Note: the PDK is modified. The flow below ran on IHP SG13G2 with a modified .lib file, in which the cells' delays, pin capacitances and power were randomly rescaled. The results are therefore not those of the original IHP SG13G2. The other PDK files (.lef, .gds, wire RC) are unchanged.

$ cat config.mk
export PLATFORM = ihp-sg13g2
export DESIGN_NAME = hyper_target
export DESIGN_NICKNAME = d
export VERILOG_FILES = /design/src/rtl/hyper_target.sv
export SDC_FILE = /design/constraint.sdc
export NUM_CORES = 1
export LEC_CHECK = 0
export ABC_AREA = 1
export BUFFER_PORTS_ARGS = -buffer_cell sg13g2_buf_2
export CORE_AREA = 18 18 176 140
export DETAILED_ROUTE_END_ITERATION = 10
export DIE_AREA = 0 0 194 158
export LIB_FILES = /design/modified/sg13g2_stdcell_typ_1p20V_25C.lib
export PLACE_DENSITY = 0.87
export REMOVE_ABC_BUFFERS = 1
export SYNTH_ARGS = -nofsm -noshare
export SYNTH_HDL_FRONTEND = slang
export SYNTH_SLANG_ARGS = --single-unit
$ cat constraint.sdc
create_clock -name clk -period 2.4 [get_ports clk]
set_input_delay 0.12 -clock clk [delete_from_list [all_inputs] [get_ports clk]]
set_output_delay 0.12 -clock clk [all_outputs]
set_load 0.01 [all_outputs]
$ cat src/rtl/hyper_target.sv
// hyper_target: HyperBus-style memory target on a DDR byte-pair interface.
// Optional CR0 register space is built when HYPER_TARGET_REGSPACE_EN is defined.
module hyper_target #(
  parameter int ADDR_W     = 16,
  parameter int LATENCY    = 6,
  parameter int DOUBLE_LAT = 1
) (
  input  logic              clk,
  input  logic              reset_n,
  input  logic              csn,
  input  logic              ck_active,
  input  logic [7:0]        dq_qa,
  input  logic [7:0]        dq_qb,
  input  logic              rwds_qa,
  input  logic              rwds_qb,
  output logic [7:0]        dq_da,
  output logic [7:0]        dq_db,
  output logic              rwds_da,
  output logic              rwds_db,
  output logic              dq_oe,
  output logic              rwds_oe,
  output logic [ADDR_W-1:0] mem_addr,
  output logic              mem_re,
  output logic              mem_we,
  output logic [1:0]        mem_be,
  output logic [15:0]       mem_wdata,
  input  logic [15:0]       mem_rdata,
  output logic [2:0]        dbg_state_o
);

  typedef enum logic [2:0] {
    S_IDLE  = 3'd0,
    S_CA    = 3'd1,
    S_LAT   = 3'd2,
    S_WRITE = 3'd3,
    S_READ  = 3'd4,
    S_REGWR = 3'd5
  } state_e;

  localparam int LAT_TOT = (DOUBLE_LAT != 0) ? 2 * LATENCY : LATENCY;
  localparam int LAT_W   = (LAT_TOT > 1) ? $clog2(LAT_TOT) : 1;
  localparam logic [LAT_W-1:0] LAT_INIT = LAT_W'(LAT_TOT - 1);
  localparam logic DBL = (DOUBLE_LAT != 0);
`ifdef HYPER_TARGET_REGSPACE_EN
  localparam logic [ADDR_W-1:0] CR0_ADDR = ADDR_W'(32'h0000_0800);
`endif

  state_e            state_q, state_d;
  logic              armed_q, armed_d;
  logic [31:0]       ca_q, ca_d;
  logic [1:0]        ca_cnt_q, ca_cnt_d;
  logic              is_rd_q, is_rd_d;
  logic              is_reg_q, is_reg_d;
  logic              linear_q, linear_d;
  logic [LAT_W-1:0]  lat_cnt_q, lat_cnt_d;
  logic [ADDR_W-1:0] addr_q, addr_d;
  logic              rd_pend_q, rd_pend_d;
  logic [15:0]       skid_q, skid_d;
  logic              skid_vld_q, skid_vld_d;
  logic              reg_done_q, reg_done_d;
`ifdef HYPER_TARGET_REGSPACE_EN
  logic [15:0]       cr0_q, cr0_d;
`endif

  logic [7:0]        dq_da_q, dq_da_d, dq_db_q, dq_db_d;
  logic              rwds_da_q, rwds_da_d, rwds_db_q, rwds_db_d;
  logic              dq_oe_q, dq_oe_d, rwds_oe_q, rwds_oe_d;
  logic [ADDR_W-1:0] mem_addr_q, mem_addr_d;
  logic              mem_re_q, mem_re_d, mem_we_q, mem_we_d;
  logic [1:0]        mem_be_q, mem_be_d;
  logic [15:0]       mem_wdata_q, mem_wdata_d;

  logic [15:0]       word;
  logic [47:0]       ca_full;
  logic [ADDR_W-1:0] start_addr;
  logic [15:0]       reg_rdata;
  logic [15:0]       rd_word;
  logic              fetch;
  logic              unused_ca;

  assign word       = {dq_qa, dq_qb};
  assign ca_full    = {ca_q, word};
  assign start_addr = ADDR_W'({ca_full[44:16], ca_full[2:0]});
  assign unused_ca  = ^ca_full[15:3];

  // Wrapped bursts only step the low nibble; the 16-word group stays fixed.
  function automatic logic [ADDR_W-1:0] adv(input logic [ADDR_W-1:0] a, input logic lin);
    logic [ADDR_W-1:0] r;
    r = a + ADDR_W'(1);
    if (!lin) r = {a[ADDR_W-1:4], r[3:0]};
    return r;
  endfunction

  always_comb begin
    reg_rdata = 16'h0000;
`ifdef HYPER_TARGET_REGSPACE_EN
    if (mem_addr_q == CR0_ADDR) reg_rdata = cr0_q;
`endif
  end

  // The word returning this clk belongs to the fetch issued on the previous clk.
  assign rd_word = is_reg_q ? reg_rdata : mem_rdata;

  always_comb begin
    state_d     = state_q;
    armed_d     = armed_q | csn;
    ca_d        = ca_q;
    ca_cnt_d    = ca_cnt_q;
    is_rd_d     = is_rd_q;
    is_reg_d    = is_reg_q;
    linear_d    = linear_q;
    lat_cnt_d   = lat_cnt_q;
    addr_d      = addr_q;
    rd_pend_d   = 1'b0;
    skid_d      = skid_q;
    skid_vld_d  = skid_vld_q;
    reg_done_d  = reg_done_q;
`ifdef HYPER_TARGET_REGSPACE_EN
    cr0_d       = cr0_q;
`endif
    dq_da_d     = dq_da_q;
    dq_db_d     = dq_db_q;
    mem_addr_d  = mem_addr_q;
    mem_re_d    = 1'b0;
    mem_we_d    = 1'b0;
    mem_be_d    = mem_be_q;
    mem_wdata_d = mem_wdata_q;
    fetch       = 1'b0;

    case (state_q)
      S_IDLE: begin
        if (!csn && armed_q) begin
          state_d  = S_CA;
          ca_cnt_d = 2'd0;
        end
      end
      S_CA: begin
        if (ck_active) begin
          ca_d     = ca_full[31:0];
          ca_cnt_d = ca_cnt_q + 2'd1;
          if (ca_cnt_q == 2'd2) begin
            is_rd_d    = ca_full[47];
            is_reg_d   = ca_full[46];
            linear_d   = ca_full[45];
            addr_d     = start_addr;
            lat_cnt_d  = LAT_INIT;
            reg_done_d = 1'b0;
            skid_vld_d = 1'b0;
            state_d    = (ca_full[46] && !ca_full[47]) ? S_REGWR : S_LAT;
          end
        end
      end
      S_LAT: begin
        if (ck_active) begin
          if (lat_cnt_q == '0) begin
            state_d = is_rd_q ? S_READ : S_WRITE;
            fetch   = is_rd_q;
          end else begin
            lat_cnt_d = lat_cnt_q - LAT_W'(1);
          end
        end
      end
      S_WRITE: begin
        if (ck_active) begin
          mem_we_d    = 1'b1;
          mem_addr_d  = addr_q;
          mem_wdata_d = word;
          mem_be_d    = {~rwds_qa, ~rwds_qb};
          addr_d      = adv(addr_q, linear_q);
        end
      end
      S_READ: begin
        if (ck_active) begin
          fetch = 1'b1;
          if (skid_vld_q) begin
            {dq_da_d, dq_db_d} = skid_q;
            skid_vld_d         = 1'b0;
          end else if (rd_pend_q) begin
            {dq_da_d, dq_db_d} = rd_word;
          end
        end else if (rd_pend_q) begin
          skid_d     = rd_word;
          skid_vld_d = 1'b1;
        end
      end
      S_REGWR: begin
        if (ck_active && !reg_done_q) begin
          reg_done_d = 1'b1;
`ifdef HYPER_TARGET_REGSPACE_EN
          if (addr_q == CR0_ADDR) cr0_d = word;
`endif
        end
      end
      default: state_d = S_IDLE;
    endcase

    if (fetch) begin
      rd_pend_d  = 1'b1;
      mem_re_d   = !is_reg_q;
      mem_addr_d = addr_q;
      addr_d     = adv(addr_q, linear_q);
    end

    if (csn) state_d = S_IDLE;

    // Bus-facing outputs follow the state being entered so they stay registered.
    dq_oe_d   = (state_d == S_READ);
    rwds_oe_d = (state_d == S_READ) || (state_d == S_CA);
    rwds_da_d = (state_d == S_READ) || ((state_d == S_CA) && DBL);
    rwds_db_d = (state_d == S_CA) && DBL;
    if (state_d != S_READ) begin
      dq_da_d = 8'h00;
      dq_db_d = 8'h00;
    end
    if (state_d == S_IDLE) begin
      mem_re_d  = 1'b0;
      mem_we_d  = 1'b0;
      rd_pend_d = 1'b0;
    end
  end

  always_ff @(posedge clk) begin
    if (!reset_n) begin
      state_q     <= S_IDLE;
      armed_q     <= 1'b0;
      ca_q        <= '0;
      ca_cnt_q    <= '0;
      is_rd_q     <= 1'b0;
      is_reg_q    <= 1'b0;
      linear_q    <= 1'b0;
      lat_cnt_q   <= '0;
      addr_q      <= '0;
      rd_pend_q   <= 1'b0;
      skid_q      <= '0;
      skid_vld_q  <= 1'b0;
      reg_done_q  <= 1'b0;
`ifdef HYPER_TARGET_REGSPACE_EN
      cr0_q       <= 16'h8F1F;
`endif
      dq_da_q     <= '0;
      dq_db_q     <= '0;
      rwds_da_q   <= 1'b0;
      rwds_db_q   <= 1'b0;
      dq_oe_q     <= 1'b0;
      rwds_oe_q   <= 1'b0;
      mem_addr_q  <= '0;
      mem_re_q    <= 1'b0;
      mem_we_q    <= 1'b0;
      mem_be_q    <= '0;
      mem_wdata_q <= '0;
    end else begin
      state_q     <= state_d;
      armed_q     <= armed_d;
      ca_q        <= ca_d;
      ca_cnt_q    <= ca_cnt_d;
      is_rd_q     <= is_rd_d;
      is_reg_q    <= is_reg_d;
      linear_q    <= linear_d;
      lat_cnt_q   <= lat_cnt_d;
      addr_q      <= addr_d;
      rd_pend_q   <= rd_pend_d;
      skid_q      <= skid_d;
      skid_vld_q  <= skid_vld_d;
      reg_done_q  <= reg_done_d;
`ifdef HYPER_TARGET_REGSPACE_EN
      cr0_q       <= cr0_d;
`endif
      dq_da_q     <= dq_da_d;
      dq_db_q     <= dq_db_d;
      rwds_da_q   <= rwds_da_d;
      rwds_db_q   <= rwds_db_d;
      dq_oe_q     <= dq_oe_d;
      rwds_oe_q   <= rwds_oe_d;
      mem_addr_q  <= mem_addr_d;
      mem_re_q    <= mem_re_d;
      mem_we_q    <= mem_we_d;
      mem_be_q    <= mem_be_d;
      mem_wdata_q <= mem_wdata_d;
    end
  end

  assign dq_da       = dq_da_q;
  assign dq_db       = dq_db_q;
  assign rwds_da     = rwds_da_q;
  assign rwds_db     = rwds_db_q;
  assign dq_oe       = dq_oe_q;
  assign rwds_oe     = rwds_oe_q;
  assign mem_addr    = mem_addr_q;
  assign mem_re      = mem_re_q;
  assign mem_we      = mem_we_q;
  assign mem_be      = mem_be_q;
  assign mem_wdata   = mem_wdata_q;
  assign dbg_state_o = state_q;

endmodule

$ cat ihp-sg13g2_excerpts/config.mk
# Excerpt of ihp-sg13g2/config.mk
# A value set with ?= is a default, which the design's own settings replace.
export DONT_USE_CELLS += \
sg13g2_lgcp_1 \
sg13g2_sighold \
sg13g2_slgcp_1 \
sg13g2_dfrbp_2
export IO_PLACER_V ?= Metal2
export IO_PLACER_H ?= Metal3
export CORE_MARGIN ?= 17.5
export PLACE_DENSITY ?= 0.65
export MIN_ROUTING_LAYER    ?= Metal2
export MAX_ROUTING_LAYER    ?= Metal5
$ cat ihp-sg13g2_excerpts/tech.lef
# Excerpt of ihp-sg13g2/lef/sg13g2_tech.lef
LAYER Metal1
  TYPE ROUTING ;
  DIRECTION HORIZONTAL ;
  PITCH 0.42 ;
  WIDTH 0.16 ;
END Metal1
LAYER Metal2
  TYPE ROUTING ;
  DIRECTION VERTICAL ;
  PITCH 0.48 ;
  WIDTH 0.20 ;
END Metal2
LAYER Metal3
  TYPE ROUTING ;
  DIRECTION HORIZONTAL ;
  PITCH 0.42 ;
  WIDTH 0.20 ;
END Metal3
LAYER Metal4
  TYPE ROUTING ;
  DIRECTION VERTICAL ;
  PITCH 0.48 ;
  WIDTH 0.20 ;
END Metal4
LAYER Metal5
  TYPE ROUTING ;
  DIRECTION HORIZONTAL ;
  PITCH 0.42 ;
  WIDTH 0.20 ;
END Metal5
# Excerpt of ihp-sg13g2/lef/sg13g2_stdcell.lef
SITE CoreSite
  CLASS CORE ;
  SIZE 0.48 BY 3.78 ;
END CoreSite
$ cat ihp-sg13g2_excerpts/setRC.tcl
# Excerpt of ihp-sg13g2/setRC.tcl
# kohm/um and pF/um, for estimates until the routed wires are extracted.
set_layer_rc -layer Metal2 -resistance 2.53519E-03 -capacitance 1.69121E-04
set_layer_rc -layer Metal3 -resistance 1.54329E-03 -capacitance 1.82832E-04
set_layer_rc -layer Metal4 -resistance 6.31424E-04 -capacitance 1.66454E-04
set_layer_rc -layer Metal5 -resistance 6.84051E-04 -capacitance 8.57431E-05
set_wire_rc -signal -resistance 2.07259E-03 -capacitance 1.73072E-04
set_wire_rc -clock -resistance 2.48603E-03 -capacitance 1.44812E-04
$ cat ihp-sg13g2_excerpts/modified/cells.lib
/* modified .lib (not the original values) */
/* Excerpt of the modified library that the flow read. Cells: for some kinds of gate, the type with
   the most instances after synthesis of run 1. It also covers part of the worst setup path after
   synthesis of run 1. Delay tables are given for some arcs of that path, cut to the rows and
   columns near its slews and loads. Of an arc's conditions, only those that set its delay on the
   path are kept. Further tables are examples, with their first few index points only. Other cells,
   attributes and tables are omitted. */
/* /design/modified/sg13g2_stdcell_typ_1p20V_25C.lib (modified) */
library (sg13g2_stdcell_typ_1p20V_25C) {
  delay_model : table_lookup;
  capacitive_load_unit (1,pf);
  leakage_power_unit : "1pW";
  time_unit : "1ns";
  voltage_unit : "1V";
  nom_voltage : 1.2;
  power_lut_template (POWER_7x7ds1) {
    variable_1 : input_transition_time;
    variable_2 : total_output_net_capacitance;
  }
  lu_table_template (TIMING_DELAY_7x7ds1) {
    variable_1 : input_net_transition;
    variable_2 : total_output_net_capacitance;
  }
  power_lut_template (passive_POWER_7x1ds1) {
    variable_1 : input_transition_time;
  }
  cell (sg13g2_a21oi_1) {
    area : 9.072;
    cell_leakage_power : 83.5682;
    pin (Y) {
      direction : "output";
      function : "!((A1*A2)+B1)";
      max_capacitance : 0.3;
      timing () {
        related_pin : "A1";
        timing_sense : negative_unate;
        timing_type : combinational;
        cell_rise (TIMING_DELAY_7x7ds1) {
          index_1 ("0.0186, 0.0966");
          index_2 ("0.001, 0.0234");
          values ( \
            "0.07834, 0.298434", \
            "0.121322, 0.352641" \
          );
        }
      }
      internal_power () {
        related_pin : "B1";
        rise_power (POWER_7x7ds1) {
          index_1 ("0.0186, 0.0966");
          index_2 ("0.001, 0.0234");
          values ( \
            "0.00178587, 0.00214219", \
            "0.00173854, 0.00194401" \
          );
        }
      }
    }
    pin (A1) {
      direction : "input";
      capacitance : 0.00244128;
    }
    pin (A2) {
      direction : "input";
      capacitance : 0.00247009;
    }
    pin (B1) {
      direction : "input";
      capacitance : 0.00233141;
    }
  }
  cell (sg13g2_and2_1) {
    area : 9.072;
    cell_leakage_power : 154.123;
    pin (X) {
      direction : "output";
      function : "(A*B)";
      max_capacitance : 0.3;
      timing () {
        related_pin : "A";
        timing_sense : positive_unate;
        timing_type : combinational;
        cell_rise (TIMING_DELAY_7x7ds1) {
          index_1 ("0.0186, 0.0966, 0.174");
          index_2 ("0.001, 0.0234");
          values ( \
            "0.0609937, 0.124275", \
            "0.0906082, 0.154785", \
            "0.110042, 0.174979" \
          );
        }
      }
    }
    pin (A) {
      direction : "input";
      capacitance : 0.00249171;
    }
    pin (B) {
      direction : "input";
      capacitance : 0.0024854;
    }
  }
  cell (sg13g2_buf_1) {
    area : 7.2576;
    cell_leakage_power : 81.6346;
    pin (X) {
      direction : "output";
      function : "A";
      max_capacitance : 0.3;
      timing () {
        related_pin : "A";
        timing_sense : positive_unate;
        timing_type : combinational;
        cell_rise (TIMING_DELAY_7x7ds1) {
          index_1 ("0.0186, 0.0966, 0.174");
          index_2 ("0.001, 0.0234, 0.039");
          values ( \
            "0.0581501, 0.134919, 0.185902", \
            "0.0970799, 0.174597, 0.225664", \
            "0.121432, 0.199811, 0.250781" \
          );
        }
      }
    }
    pin (A) {
      direction : "input";
      capacitance : 0.00153911;
    }
  }
  cell (sg13g2_dfrbpq_1) {
    area : 48.9888;
    cell_leakage_power : 439.044;
    pin (Q) {
      direction : "output";
      function : "IQ";
      max_capacitance : 0.3;
      timing () {
        related_pin : "CLK";
        timing_sense : non_unate;
        timing_type : rising_edge;
        cell_rise (TIMING_DELAY_7x7ds1) {
          index_1 ("0.0186, 0.0966");
          index_2 ("0.001, 0.0234, 0.039");
          values ( \
            "0.239157, 0.338981, 0.405254", \
            "0.296641, 0.397344, 0.463795" \
          );
        }
      }
    }
    pin (CLK) {
      direction : "input";
      capacitance : 0.00229883;
      internal_power () {
        rise_power (passive_POWER_7x1ds1) {
          index_1 ("0.0186, 0.0966, 0.174");
          values ( \
            "0.0121515, 0.0117266, 0.0117556" \
          );
        }
      }
    }
    pin (D) {
      direction : "input";
      capacitance : 0.00117828;
    }
    pin (RESET_B) {
      direction : "input";
      capacitance : 0.00422193;
    }
    ff (IQ,IQN) {
      clear : "RESET_B'";
      clocked_on : "CLK";
      next_state : "D";
    }
  }
  cell (sg13g2_inv_1) {
    area : 5.4432;
    cell_leakage_power : 37.8019;
    pin (Y) {
      direction : "output";
      function : "!(A)";
      max_capacitance : 0.3;
      timing () {
        related_pin : "A";
        timing_sense : negative_unate;
        timing_type : combinational;
        cell_rise (TIMING_DELAY_7x7ds1) {
          index_1 ("0.0186, 0.0966");
          index_2 ("0.001, 0.0234, 0.039");
          values ( \
            "0.0224155, 0.0925376, 0.139669", \
            "0.0434184, 0.138843, 0.187853" \
          );
        }
      }
    }
    pin (A) {
      direction : "input";
      capacitance : 0.00203589;
    }
  }
  cell (sg13g2_nand2_1) {
    area : 7.2576;
    cell_leakage_power : 73.121;
    pin (Y) {
      direction : "output";
      function : "!(A*B)";
      max_capacitance : 0.3;
    }
    pin (A) {
      direction : "input";
      capacitance : 0.00245304;
    }
    pin (B) {
      direction : "input";
      capacitance : 0.0025314;
    }
  }
  cell (sg13g2_nand3_1) {
    area : 9.072;
    pin (Y) {
      direction : "output";
      function : "!(A*B*C)";
      max_capacitance : 0.3;
      timing () {
        related_pin : "A";
        timing_sense : negative_unate;
        timing_type : combinational;
        cell_fall (TIMING_DELAY_7x7ds1) {
          index_1 ("0.0186, 0.0966, 0.174");
          index_2 ("0.001, 0.0234");
          values ( \
            "0.050519, 0.207279", \
            "0.0798337, 0.249643", \
            "0.0984782, 0.290178" \
          );
        }
      }
    }
    pin (A) {
      direction : "input";
      capacitance : 0.0024478;
    }
    pin (B) {
      direction : "input";
      capacitance : 0.00255807;
    }
    pin (C) {
      direction : "input";
      capacitance : 0.00253229;
    }
  }
  cell (sg13g2_nor2_1) {
    area : 7.2576;
    cell_leakage_power : 53.071;
    pin (Y) {
      direction : "output";
      function : "!(A+B)";
      max_capacitance : 0.3;
    }
    pin (A) {
      direction : "input";
      capacitance : 0.00218929;
    }
    pin (B) {
      direction : "input";
      capacitance : 0.00210172;
    }
  }
  cell (sg13g2_nor2b_2) {
    area : 12.7008;
    pin (Y) {
      direction : "output";
      function : "!(A+!B_N)";
      max_capacitance : 0.6;
      timing () {
        related_pin : "A";
        timing_sense : negative_unate;
        timing_type : combinational;
        cell_rise (TIMING_DELAY_7x7ds1) {
          index_1 ("0.0186, 0.0966");
          index_2 ("0.001, 0.0468, 0.078");
          values ( \
            "0.0353302, 0.191956, 0.295656", \
            "0.0590011, 0.232579, 0.336441" \
          );
        }
      }
    }
    pin (A) {
      direction : "input";
      capacitance : 0.00408359;
    }
    pin (B_N) {
      direction : "input";
      capacitance : 0.00192994;
    }
  }
  cell (sg13g2_o21ai_1) {
    area : 9.072;
    cell_leakage_power : 110.177;
    pin (Y) {
      direction : "output";
      function : "!((A1+A2)*B1)";
      max_capacitance : 0.3;
      timing () {
        related_pin : "A1";
        timing_sense : negative_unate;
        timing_type : combinational;
        cell_rise (TIMING_DELAY_7x7ds1) {
          index_1 ("0.0186, 0.0966");
          index_2 ("0.001, 0.0234, 0.039");
          values ( \
            "0.0681783, 0.2281, 0.337604", \
            "0.0972553, 0.261153, 0.370945" \
          );
        }
      }
      internal_power () {
        related_pin : "B1";
        rise_power (POWER_7x7ds1) {
          index_1 ("0.0186, 0.0966, 0.174");
          index_2 ("0.001, 0.0234, 0.039");
          values ( \
            "0.00153626, 0.00200214, 0.00199522", \
            "0.00139714, 0.00178803, 0.00182338", \
            "0.00153165, 0.00165681, 0.0017805" \
          );
        }
      }
    }
    pin (A1) {
      direction : "input";
      capacitance : 0.00256238;
    }
    pin (A2) {
      direction : "input";
      capacitance : 0.00253886;
    }
    pin (B1) {
      direction : "input";
      capacitance : 0.00243932;
    }
  }
  cell (sg13g2_tiehi) {
    area : 7.2576;
    cell_leakage_power : 54.0015;
    pin (L_HI) {
      direction : "output";
      function : "1";
    }
  }
  cell (sg13g2_xnor2_1) {
    area : 14.5152;
    cell_leakage_power : 223.982;
    pin (Y) {
      direction : "output";
      function : "!(A^B)";
      max_capacitance : 0.3;
      timing () {
        related_pin : "B";
        timing_sense : positive_unate;
        timing_type : combinational;
        when : "A";
        cell_fall (TIMING_DELAY_7x7ds1) {
          index_1 ("0.0966, 0.174");
          index_2 ("0.001, 0.0234");
          values ( \
            "0.091483, 0.173906", \
            "0.109778, 0.19322" \
          );
        }
      }
    }
    pin (A) {
      direction : "input";
      capacitance : 0.00584666;
    }
    pin (B) {
      direction : "input";
      capacitance : 0.00529184;
    }
  }
}
The following results are with the modified .lib, not the original.
# The excerpt's cells in the synthesized netlist of run 1

Instances and area:

| library cell     | count | area of all instances (um^2) |
|---|---|---|
| a21oi_1          | 130   | 1179.4 |
| dfrbpq_1         | 121   | 5927.6 |
| o21ai_1          | 96    | 870.9 |
| inv_1            | 74    | 402.8 |
| nor2_1           | 61    | 442.7 |
| nand2_1          | 39    | 283.0 |
| buf_1            | 35    | 254.0 |
| nand3_1          | 6     | 54.4 |
| xnor2_1          | 4     | 58.1 |
| nor2b_2          | 4     | 50.8 |
| and2_1           | 4     | 36.3 |
| tiehi            | 1     | 7.3 |
| other types (16) | 74    | 780.0 |
| all cells        | 649   | 10347.4 |

# Cell delays on the worst setup path before layout of run 1

OpenSTA, ideal clock, no wires.

Path type: reg2reg
Launch clock arrival: 0.0000 ns

Arc by arc:

| library cell | timing arc | edges        | slew at the input (ns) | load capacitance (pF) | arc delay (ns) |
|---|---|---|---|---|---|
| dfrbpq_1     | CLK -> Q   | rise -> rise | 0.0000                 | 0.0071                | 0.2527 |
| nand2_2      | B -> Y     | rise -> fall | 0.0623                 | 0.0112                | 0.0813 |
| nor3_2       | C -> Y     | fall -> rise | 0.0600                 | 0.0076                | 0.1022 |
| nand4_1      | A -> Y     | rise -> fall | 0.1028                 | 0.0104                | 0.1876 |
| nor3_2       | C -> Y     | fall -> rise | 0.1798                 | 0.0076                | 0.1354 |
| nand4_1      | A -> Y     | rise -> fall | 0.1228                 | 0.0111                | 0.2021 |
| nor3_2       | C -> Y     | fall -> rise | 0.1914                 | 0.0130                | 0.1692 |
| nand3_1      | A -> Y     | rise -> fall | 0.1596                 | 0.0053                | 0.1308 |
| xnor2_1      | B -> Y     | fall -> fall | 0.1040                 | 0.0040                | 0.1042 |
| nor2b_2      | A -> Y     | fall -> rise | 0.0432                 | 0.0042                | 0.0541 |
| nor2b_2      | A -> Y     | rise -> fall | 0.0461                 | 0.0040                | 0.0358 |
| nor2b_2      | A -> Y     | fall -> rise | 0.0290                 | 0.0042                | 0.0496 |
| nor2b_2      | A -> Y     | rise -> fall | 0.0429                 | 0.0012                | 0.0303 |

Data arrival time: 1.5352 ns
Required time: 2.2170 ns
Path slack: 0.6818 ns

The following results are with the modified .lib, not the original.
==> metrics.md, run 1 <==
| Metric | Value |
|---|---|
| Fin area | 0.01395 sq mm |
| Ys Warns | 1 |
| N_taps | 0 |
| Clock Skew | 0.007648 ns |
| Num ports | 97 |
| Die Wd | 194 um |
| Max frequency | 450.9 MHz |
| Post-synth cell types | 28 |
| Pre-CTS setup slack | 0.2210 ns |
| Final Hold Fails | 0 |
| Commonest non-fill, non-tap cell in the layout | a21oi_1 |
| Setup_tns | 0 ns |
| Gpl congestion | 0.5097 |
| Hpwl dp | 14990 um |
| #FFs+latches synth | 121 |
| Internal Power | 4946 uW |
| Flop2flop setup slack | 0.18 ns |
| Req. time, crit path | 2.60 ns |
| Clk root buf | buf_8 |
| CP max-delay cell | nand4_1 |
| Minimum clock period | 2.218 ns |
| Drc violations | 0 |
| Largest net degree at the start of global routing | 17 |
| Clock sink count | 121 |
| H-tree levels | 5 |
| Wire per inst | 21.68 um |
| Post-synthesis sequential area ratio | 57.29% |
| Core area | 0.01904 sq mm |
| CP top delay family | simple AND/OR/NAND/NOR gates |
| Final count of negative-setup-slack endpoints | 0 |
| Max-slew headroom at the worst pin | 84.97% |
| Most frequent CP cell | nor2b_2 |
| Fin. max-slew vios | 0 |
| Port bufs | 96 |
| Final setup margin | 0.1823 ns |
| Via count | 5138 |
| Post-Syn Area | 0.01035 sq mm |
| First-pass GRT wire length | 32930 um |
| Critical Path End Type | flop |
| Initial antenna violation count | 0 |
| Sw power | 723.3 uW |
| Routed Wire Length | 20470 um |
| TritonCTS buffer count | 49 |
| Max-fanout violation count | 1 |
| Crit-path max FO | 4 |
| Area after DPL | 0.01212 sq mm |
| # diodes | 0 |
| Fin crit share | 92.40% |
| Crit Path Category | reg -> reg |
| Combinational Power Share | 2.2% |
| Post-layout util | 73.23% |
| Outcome | complete, but fails checks |
| Skew-Pair Late Insertion Delay | 0.38 ns |
| Number of global-route vias before repair | 5313 |
| Initial core utilization | 54.33% |
| # nets final | 977 |
| Clk network pwr share | 44.1% |
| Max VDD drop | 3.485 mV |
| Post-Syn Instances | 649 |
| Most frequent cells in the layout | a21oi_1 (130), dfrbpq_1 (121), tiehi (121), buf_2 (97), o21ai_1 (96) |
| PwrDens | 406.5 mW/mm^2 |
| Violated checks | max-fanout violations |
| Sequential share of power | 53.7% |
| Share of layout cells above drive strength 1 | 17.90% |
| Worst hold-check path type | in -> reg |
| Net Sw Frac | 12.76% |
| Syn_area_per_cell | 15.94 sq um |
| Clk buf depth | 3 |
| Std cell rows | 32 |
| Total track usage | 9.280% |
| Die area | 0.03065 sq mm |
| Crit-path max cell delay | 0.32 ns |
| Drt via density | 5.443 |
| Total gr overflow | 0 |
| Buf/Inv on CP | 1 |
| Leakage | 0.3621 uW |
| Crit path cell chain | nand2_2 -> nor3_2 -> nand4_1 -> nor3_2 -> nand4_1 -> buf_2 -> nor3_2 -> nand3_1 -> xnor2_1 -> nor2b_2 -> nor2b_2 -> nor2b_2 -> nor2b_2 |
| DRT Pass-1 Iters | 5 |
| Clk slew on worst S/H paths | 0.03 ns |
| TritonCTS clock tree | done |
| Area Growth Syn to Fin | 34.77% |
| Worst hold slack | 0.02088 ns |
| CP startpoint kind | flop |
| Worst Tran Pin Value | 0.3770 ns |
| Final ANT Viol Nets | 0 |
| Worst path arrival time | 2.42 ns |
| Die height | 158 um |
| Max Cap Viol | 0 |
| Initial DRC Count | 318 |
## worst min-delay path, stage by stage
cell and delay [ns]:
buf_2 0.07, o21ai_1 0.09, a21oi_1 0.06
## metrics by stage
| step | std cells | power, uW |
|---|---|---|
| final | 944 | 5669 |
| after detailed placement | 873 | 3179 |
| after floorplan | 722 | 3123 |
| after global placement | 873 | 3176 |
| after global routing | 944 | 5819 |
| after CTS | 941 | 5679 |
## sequential cells by signal (all words and copies together) (netlist names), 2 cells and up
name and count:
addr_q 16, ca_cnt_q 2, ca_q 19, dbg_state_o 3, dq_da 8, dq_db 8, lat_cnt_q 4, mem_addr 16
mem_be 2, mem_wdata 16, skid_q 16
## power by group through the flow
stage / clock (uW) / sequential, uW / combinational (uW)
after global placement: 0 / 3070 / 107
after floorplan: 0 / 3070 / 54.7
after CTS: 2510 / 3040 / 122
after detailed placement: 0 / 3070 / 109
after global routing: 2630 / 3040 / 147
final: 2500 / 3040 / 127
## worst paths after layout
kind                                from                   endpoint  depth (start not counted)
setup / recovery  addr_q[1]$_SDFFE_PN0P_    addr_q[15]$_SDFFE_PN0P_                         13
hold / removal                  dq_qb[6]  mem_wdata[6]$_SDFFE_PN0P_                          3
hold reg to reg    is_reg_q$_SDFFE_PN0P_          mem_re$_SDFF_PP0_                          1
setup reg to reg  addr_q[1]$_SDFFE_PN0P_    addr_q[15]$_SDFFE_PN0P_                         13
## cells by family after synthesis
| logic type | count (synthesis) | synth area share (%) |
|---|---|---|
| compound gates | 239 | 21.46 |
| simple gates | 159 | 12.85 |
| buf+inv | 125 | 7.768 |
| flops | 121 | 57.29 |
| xor+xnor | 4 | 0.5611 |
| other cells | 1 | 0.07014 |
## synth_stat cells
cell	instances	area (sq um)
buf_4	1	14.52
a221oi_1	7	101.6
inv_4	1	10.89
nor2b_2	4	50.80
inv_2	3	21.77
nor2_2	3	32.66
and2_1	4	36.29
a21o_1	2	25.40
nor2_1	61	442.7
o21ai_1	96	870.9
nor3_1	17	154.2
nand3_1	6	54.43
a22oi_1	4	43.39
nand2_1	39	283.0
nand2_2	1	10.89
dfrbpq_1	121	5928
nand2b_1	3	27.22
a21oi_1	130	1179
buf_1	35	254.0
buf_2	11	99.79
nor2b_1	10	90.72
tiehi	1	7.258
nor4_1	2	21.77
nand4_1	2	21.77
inv_1	74	402.8
xnor2_1	4	58.06
nand3b_1	3	38.10
nor3_2	4	65.32
## per-layer routing
metal   global-route usage, %  vias up  wire length, um
Metal5                      0        -                1
Metal1                      -     2734                -
Metal2                  22.90     2267            10640
Metal4                      0        2              772
Metal3                  15.09      135             9051
## final cells by class
type,instances,area (sq um)
Sequential cell,121,5928
Tie cell,121,878.2
Clock buffer,56,1606
Fill cell,839,5098
Multi-Input combinational cell,402,3609
Inverter,78,435.5
Timing Repair Buffer,166,1490
## timing repair
item                                    4_1_cts  5_1_grt
endpoints found under the hold margin        14        0
setup buffers                                 0        3
gates resized for setup                       0        0
endpoints found under the setup margin        0        2
hold buffers                                 12        0
(Power assumes the default switching activity.)
==> run 2, diff against run 1 <==
Settings changed: RECOVER_POWER from default to 100.
The following results are with the modified .lib, not the original.
==> metrics.md, run 2 (synthesized netlist as in run 1, its figures left out) <==
| Metric | Value |
|---|---|
| Outcome | complete, but fails checks |
| Violated checks | max-fanout violations |
| CP startpoint kind | flop |
| Num ports | 97 |
| Sw power | 719.2 uW |
| Die height | 158 um |
| Largest net degree at the start of global routing | 17 |
| Largest register FFs | 19 |
| # diodes | 0 |
| Total power | 5664 uW |
| Final count of negative-setup-slack endpoints | 0 |
| Max-slew headroom at the worst pin | 84.59% |
| Core area | 0.01904 sq mm |
| Area Growth Syn to Fin | 33.67% |
| Initial antenna violation count | 0 |
| Max-fanout violation count | 1 |
| Via count | 5134 |
| PwrDens | 409.5 mW/mm^2 |
| Req. time, crit path | 2.60 ns |
| Metal3 WL post-DR | 8978 um |
| Clock sink count | 121 |
| Worst hold-check path type | in -> reg |
| Clock Skew | 0.006046 ns |
| Clk root buf | buf_8 |
| Fin. max-slew vios | 0 |
| Initial DRC Count | 325 |
| Worst R2R End | addr_q[15]$_SDFFE_PN0P_ |
| Worst path arrival time | 2.41 ns |
| Std cell rows | 32 |
| TritonCTS clock tree | done |
| Number of global-route vias before repair | 5313 |
| TritonCTS buffer count | 49 |
| Initial core utilization | 54.33% |
| Hold path cells | 3 |
| Final Hold Fails | 0 |
| N_taps | 0 |
| Metal2 WL | 10460 um |
| Setup_tns | 0 ns |
| Drc violations | 0 |
| Max Cap Viol | 0 |
| Fin area | 0.01383 sq mm |
| First-pass GRT wire length | 32930 um |
| Critical Path End Type | flop |
| Start point of the worst hold path | dq_qb[6] |
| Fillers | 874 |
| Post-CTS Resized | 0 |
| Internal Power | 4945 uW |
| Detail Route Metal4 WL | 948 um |
| Clk network pwr share | 44.0% |
| Crit Path Category | reg -> reg |
| Commonest non-fill, non-tap cell in the layout | a21oi_1 |
| Drt via density | 5.439 |
| Share of layout cells above drive strength 1 | 11.33% |
| Most frequent cells in the layout | a21oi_1 (130), dfrbpq_1 (121), tiehi (121), buf_1 (117), o21ai_1 (96) |
| Routed Wire Length | 20410 um |
| H-tree levels | 5 |
| Clk slew on worst S/H paths | 0.03 ns |
| Leakage | 0.3607 uW |
| Reg-to-Reg Start | addr_q[1]$_SDFFE_PN0P_ |
| Minimum clock period | 2.212 ns |
| Die area | 0.03065 sq mm |
| Skew-Pair Late Insertion Delay | 0.37 ns |
| Fin crit share | 92.15% |
| Area of the multi-input gates | 0.003605 sq mm |
| Worst Tran Pin Value | 0.3863 ns |
| Final ANT Viol Nets | 0 |
| Die Wd | 194 um |
| Total gr overflow | 0 |
| Sequential share of power | 53.7% |
| # nets final | 977 |
| Total track usage | 9.280% |
| Largest Register | ca_q |
| Wire per inst | 21.63 um |
| Sequential cell area | 0.005928 sq mm |
| Max frequency | 452.2 MHz |
| Hpwl dp | 14990 um |
| Combinational Power Share | 2.2% |
| Clk buf depth | 3 |
| Crit-path max FO | 4 |
| Port bufs | 96 |
| Gpl congestion | 0.5097 |
| Area after DPL | 0.01212 sq mm |
| DRT Pass-1 Iters | 5 |
| Flop2flop setup slack | 0.19 ns |
| Worst min-delay path endpoint | mem_wdata[6]$_SDFFE_PN0P_ |
| R2R depth | 13 |
| Net Sw Frac | 12.70% |
| Max VDD drop | 3.485 mV |
-- run 2: what timing repair did --
action / 4_1_cts / 5_1_grt
hold buffers: 12 / 0
setup endpoints to repair: 0 / 2
setup buffers: 0 / 3
endpoints found under the hold margin: 14 / 0
-- run 2: worst max-delay path by stage --
stage,startpoint,end,cells after the start
6_report,addr_q[1]$_SDFFE_PN0P_,addr_q[15]$_SDFFE_PN0P_,13
3_3_place_gp,addr_q[1]$_SDFFE_PN0P_,addr_q[15]$_SDFFE_PN0P_,12
2_1_floorplan,dbg_state_o[2]$_SDFF_PN0_,addr_q[2]$_SDFFE_PN0P_,11
4_1_cts,addr_q[1]$_SDFFE_PN0P_,addr_q[15]$_SDFFE_PN0P_,12
3_5_place_dp,addr_q[1]$_SDFFE_PN0P_,addr_q[15]$_SDFFE_PN0P_,12
5_1_grt,dbg_state_o[2]$_SDFF_PN0_,addr_q[10]$_SDFFE_PN0P_,11
-- run 2: critical path, stage by stage, from the launching register on --
cell and delay, ns:
dfrbpq_1 0.28, nand2_2 0.10, nor3_2 0.13, nand4_1 0.31
nor3_2 0.21, nand4_1 0.18, buf_2 0.14, nor3_2 0.16
nand3_1 0.19, xnor2_1 0.12, nor2b_2 0.07, nor2b_2 0.04
nor2b_2 0.05, nor2b_2 0.03
-- run 2: final cells by class --
cell class | instances | share of cell area, %
Timing Repair Buffer | 166 | 9.983
Clock buffer | 56 | 11.61
Inverter | 78 | 3.135
Tie cell | 121 | 6.349
Multi-Input combinational cell | 402 | 26.07
Sequential cell | 121 | 42.86
-- run 2: per-layer routing --
layer   up-vias  GRT usage (%)  share of wire, %
Metal1     2732              -                 -
Metal2     2240          22.90                51
Metal3      158          15.09                44
Metal4        4              0               4.6
Metal5        -              0              0.13
-- run 2: metrics by stage --
step / setup WS (ns) / utilization (%) / hold slack (ns) / std cells
after CTS: 0.1657 / 73.10 / 0.002235 / 941
after floorplan: 0.3021 / - / 0.2252 / 722
after detailed placement: 0.2210 / 63.64 / 0.3591 / 873
after global routing: -0.02306 / 72.63 / 0.01194 / 944
final: 0.1885 / 72.63 / 0.01949 / 944
after global placement: 0.3580 / 63.64 / 0.3556 / 873
-- run 2: power groups by stage --
stage / sequential [uW] / combinational [uW] / clock, uW
6_report: 3040 / 126 / 2490
5_1_grt: 3040 / 146 / 2630
4_1_cts: 3040 / 122 / 2510
3_5_place_dp: 3070 / 109 / 0
3_3_place_gp: 3070 / 107 / 0
2_1_floorplan: 3070 / 54.7 / 0
==> run 3, diff against run 2 <==
Settings changed: CORE_AREA 18 18 176 140 to 18 18 178 141, DIE_AREA 0 0 194 158 to 0 0 196 159, PLACE_DENSITY 0.87 to 0.85.
The following results are with the modified .lib, not the original.
==> metrics.md, run 3 (synthesized netlist as in run 1, its figures left out) <==
| Metric | Value |
|---|---|
| Leakage | 0.3696 uW |
| RSZ-0062 raised after global routing | false |
| TritonCTS buffer count | 49 |
| Initial DRC Count | 222 |
| Minimum clock period | 2.145 ns |
| TritonCTS clock tree | done |
| Routed Wire Length | 21240 um |
| Die height | 159 um |
| Max Cap Viol | 0 |
| Setup_tns | 0 ns |
| Total power | 5662 uW |
| Total gr overflow | 0 |
| Final count of negative-setup-slack endpoints | 0 |
| Crit-path max FO | 4 |
| Final ANT Viol Nets | 0 |
| DRT Pass-1 Iters | 4 |
| Post-CTS Setup Bufs | 0 |
| Worst path arrival time | 2.35 ns |
| Max-fanout violation count | 1 |
| # nets final | 980 |
| Initial core utilization | 53.68% |
| Num ports | 97 |
| H-tree levels | 5 |
| Max VDD drop | 4.756 mV |
| Largest net degree at the start of global routing | 17 |
| Die Wd | 196 um |
| Initial antenna violation count | 0 |
| Fin crit share | 89.37% |
| Area Growth Syn to Fin | 34.07% |
| Via count | 5094 |
| PwrDens | 408.1 mW/mm^2 |
| Pre-CTS setup slack | 0.3289 ns |
| Largest register FFs | 19 |
| Violated checks | max-fanout violations |
| Gpl congestion | 0.5123 |
| Clk buf depth | 3 |
| Commonest non-fill, non-tap cell in the layout | a21oi_1 |
| N_taps | 0 |
| CP startpoint kind | flop |
| Req. time, crit path | 2.60 ns |
| Std cell rows | 32 |
| Fillers | 911 |
| Critical Path End Type | flop |
| Skew-Pair Late Insertion Delay | 0.38 ns |
| Port bufs | 96 |
| Post-layout util | 71.97% |
| Max-slew headroom at the worst pin | 86.13% |
| Most frequent cells in the layout | a21oi_1 (130), dfrbpq_1 (121), tiehi (121), buf_1 (118), o21ai_1 (96) |
| Largest Register | ca_q |
| Clk root buf | buf_8 |
| Core area | 0.01928 sq mm |
| Drc violations | 0 |
| Outcome | complete, but fails checks |
| Share of layout cells above drive strength 1 | 11.40% |
| Die area | 0.03116 sq mm |
| Area after DPL | 0.01215 sq mm |
| Hpwl dp | 15470 um |
| Drt via density | 5.379 |
| First-pass GRT wire length | 34490 um |
| Clock Skew | 0.005791 ns |
| Worst Tran Pin Value | 0.3479 ns |
| # diodes | 0 |
| Total track usage | 9.390% |
| Worst hold-check path type | in -> reg |
| Final Hold Fails | 0 |
| Max frequency | 466.2 MHz |
| Fin area | 0.01387 sq mm |
| Clk slew on worst S/H paths | 0.03 ns |
| Final setup margin | 0.2551 ns |
| Fin. max-slew vios | 0 |
| Crit Path Category | reg -> reg |
| Wire per inst | 22.43 um |
| Clock sink count | 121 |
| Number of global-route vias before repair | 5327 |
[run 3: cell types whose count changed in the layout (fill, tap and decap cells not counted), sizes merged]
cell / previous run / this run
buf: 210 / 211
dlygate4sd3: 12 / 14
[run 3: path summary, 6_finish.rpt]
| kind | from | to | slack [ns] | cells past startpoint |
|---|---|---|---|---|
| worst max-delay path | addr_q[1]$_SDFFE_PN0P_ | addr_q[15]$_SDFFE_PN0P_ | 0.26 | 12 |
| worst min-delay path | dq_qb[6] | mem_wdata[6]$_SDFFE_PN0P_ | 0.03 | 3 |
| worst max register to register | addr_q[1]$_SDFFE_PN0P_ | addr_q[15]$_SDFFE_PN0P_ | 0.26 | 12 |
| worst min register to register | is_reg_q$_SDFFE_PN0P_ | mem_re$_SDFF_PP0_ | 0.39 | 1 |
[run 3: area by class of cell]
cell class	count	area, sq um	share of cell area, %
timing repair buffer	169	1421	10.24
clock buffer	56	1606	11.57
tie	121	878.2	6.330
sequential	121	5928	42.73
multi-input combinational	402	3605	25.99
inverter	78	435.5	3.139
[run 3: worst max-delay path: stages (launching register included)]
cell and delay, ns:
dfrbpq_1 0.27, nand2_1 0.14, nor3_2 0.16, nand4_1 0.27, nor3_2 0.19, nand4_1 0.26, nor3_2 0.23, nand3_1 0.15
xnor2_1 0.11, nor2b_2 0.06, nor2b_2 0.04, nor2b_2 0.06, nor2b_2 0.03
[run 3: metal layers]
| metal | part of all wire [%] | up-vias | wire, um | track usage (%) |
|---|---|---|---|---|
| Metal4 | 3.1 | 0 | 663 | 0.1983 |
| Metal5 | 0 | - | 0 | 0 |
| Metal1 | - | 2725 | - | - |
| Metal3 | 44 | 104 | 9393 | 14.69 |
| Metal2 | 53 | 2265 | 11180 | 23.71 |
[run 3: power breakdown]
part / switching [uW] / internal (uW)
Sequential: 6.94 / 3040
Combinational: 81.2 / 47.8
Clock: 627 / 1860
Total: 715 / 4950
[run 3: through the flow]
step / cells / hold WS (ns)
finish: 947 / 0.02511
global route: 947 / 0.003738
CTS: 947 / 0.005361
detailed placement: 877 / 0.3551
global placement: 877 / 0.3569
floorplan: 722 / 0.2252
[run 3: timing repair]
action	4_1_cts	5_1_grt
setup endpoints to repair	0	2
hold buffers	14	0
gates resized for setup	0	2
endpoints found under the hold margin	20	0
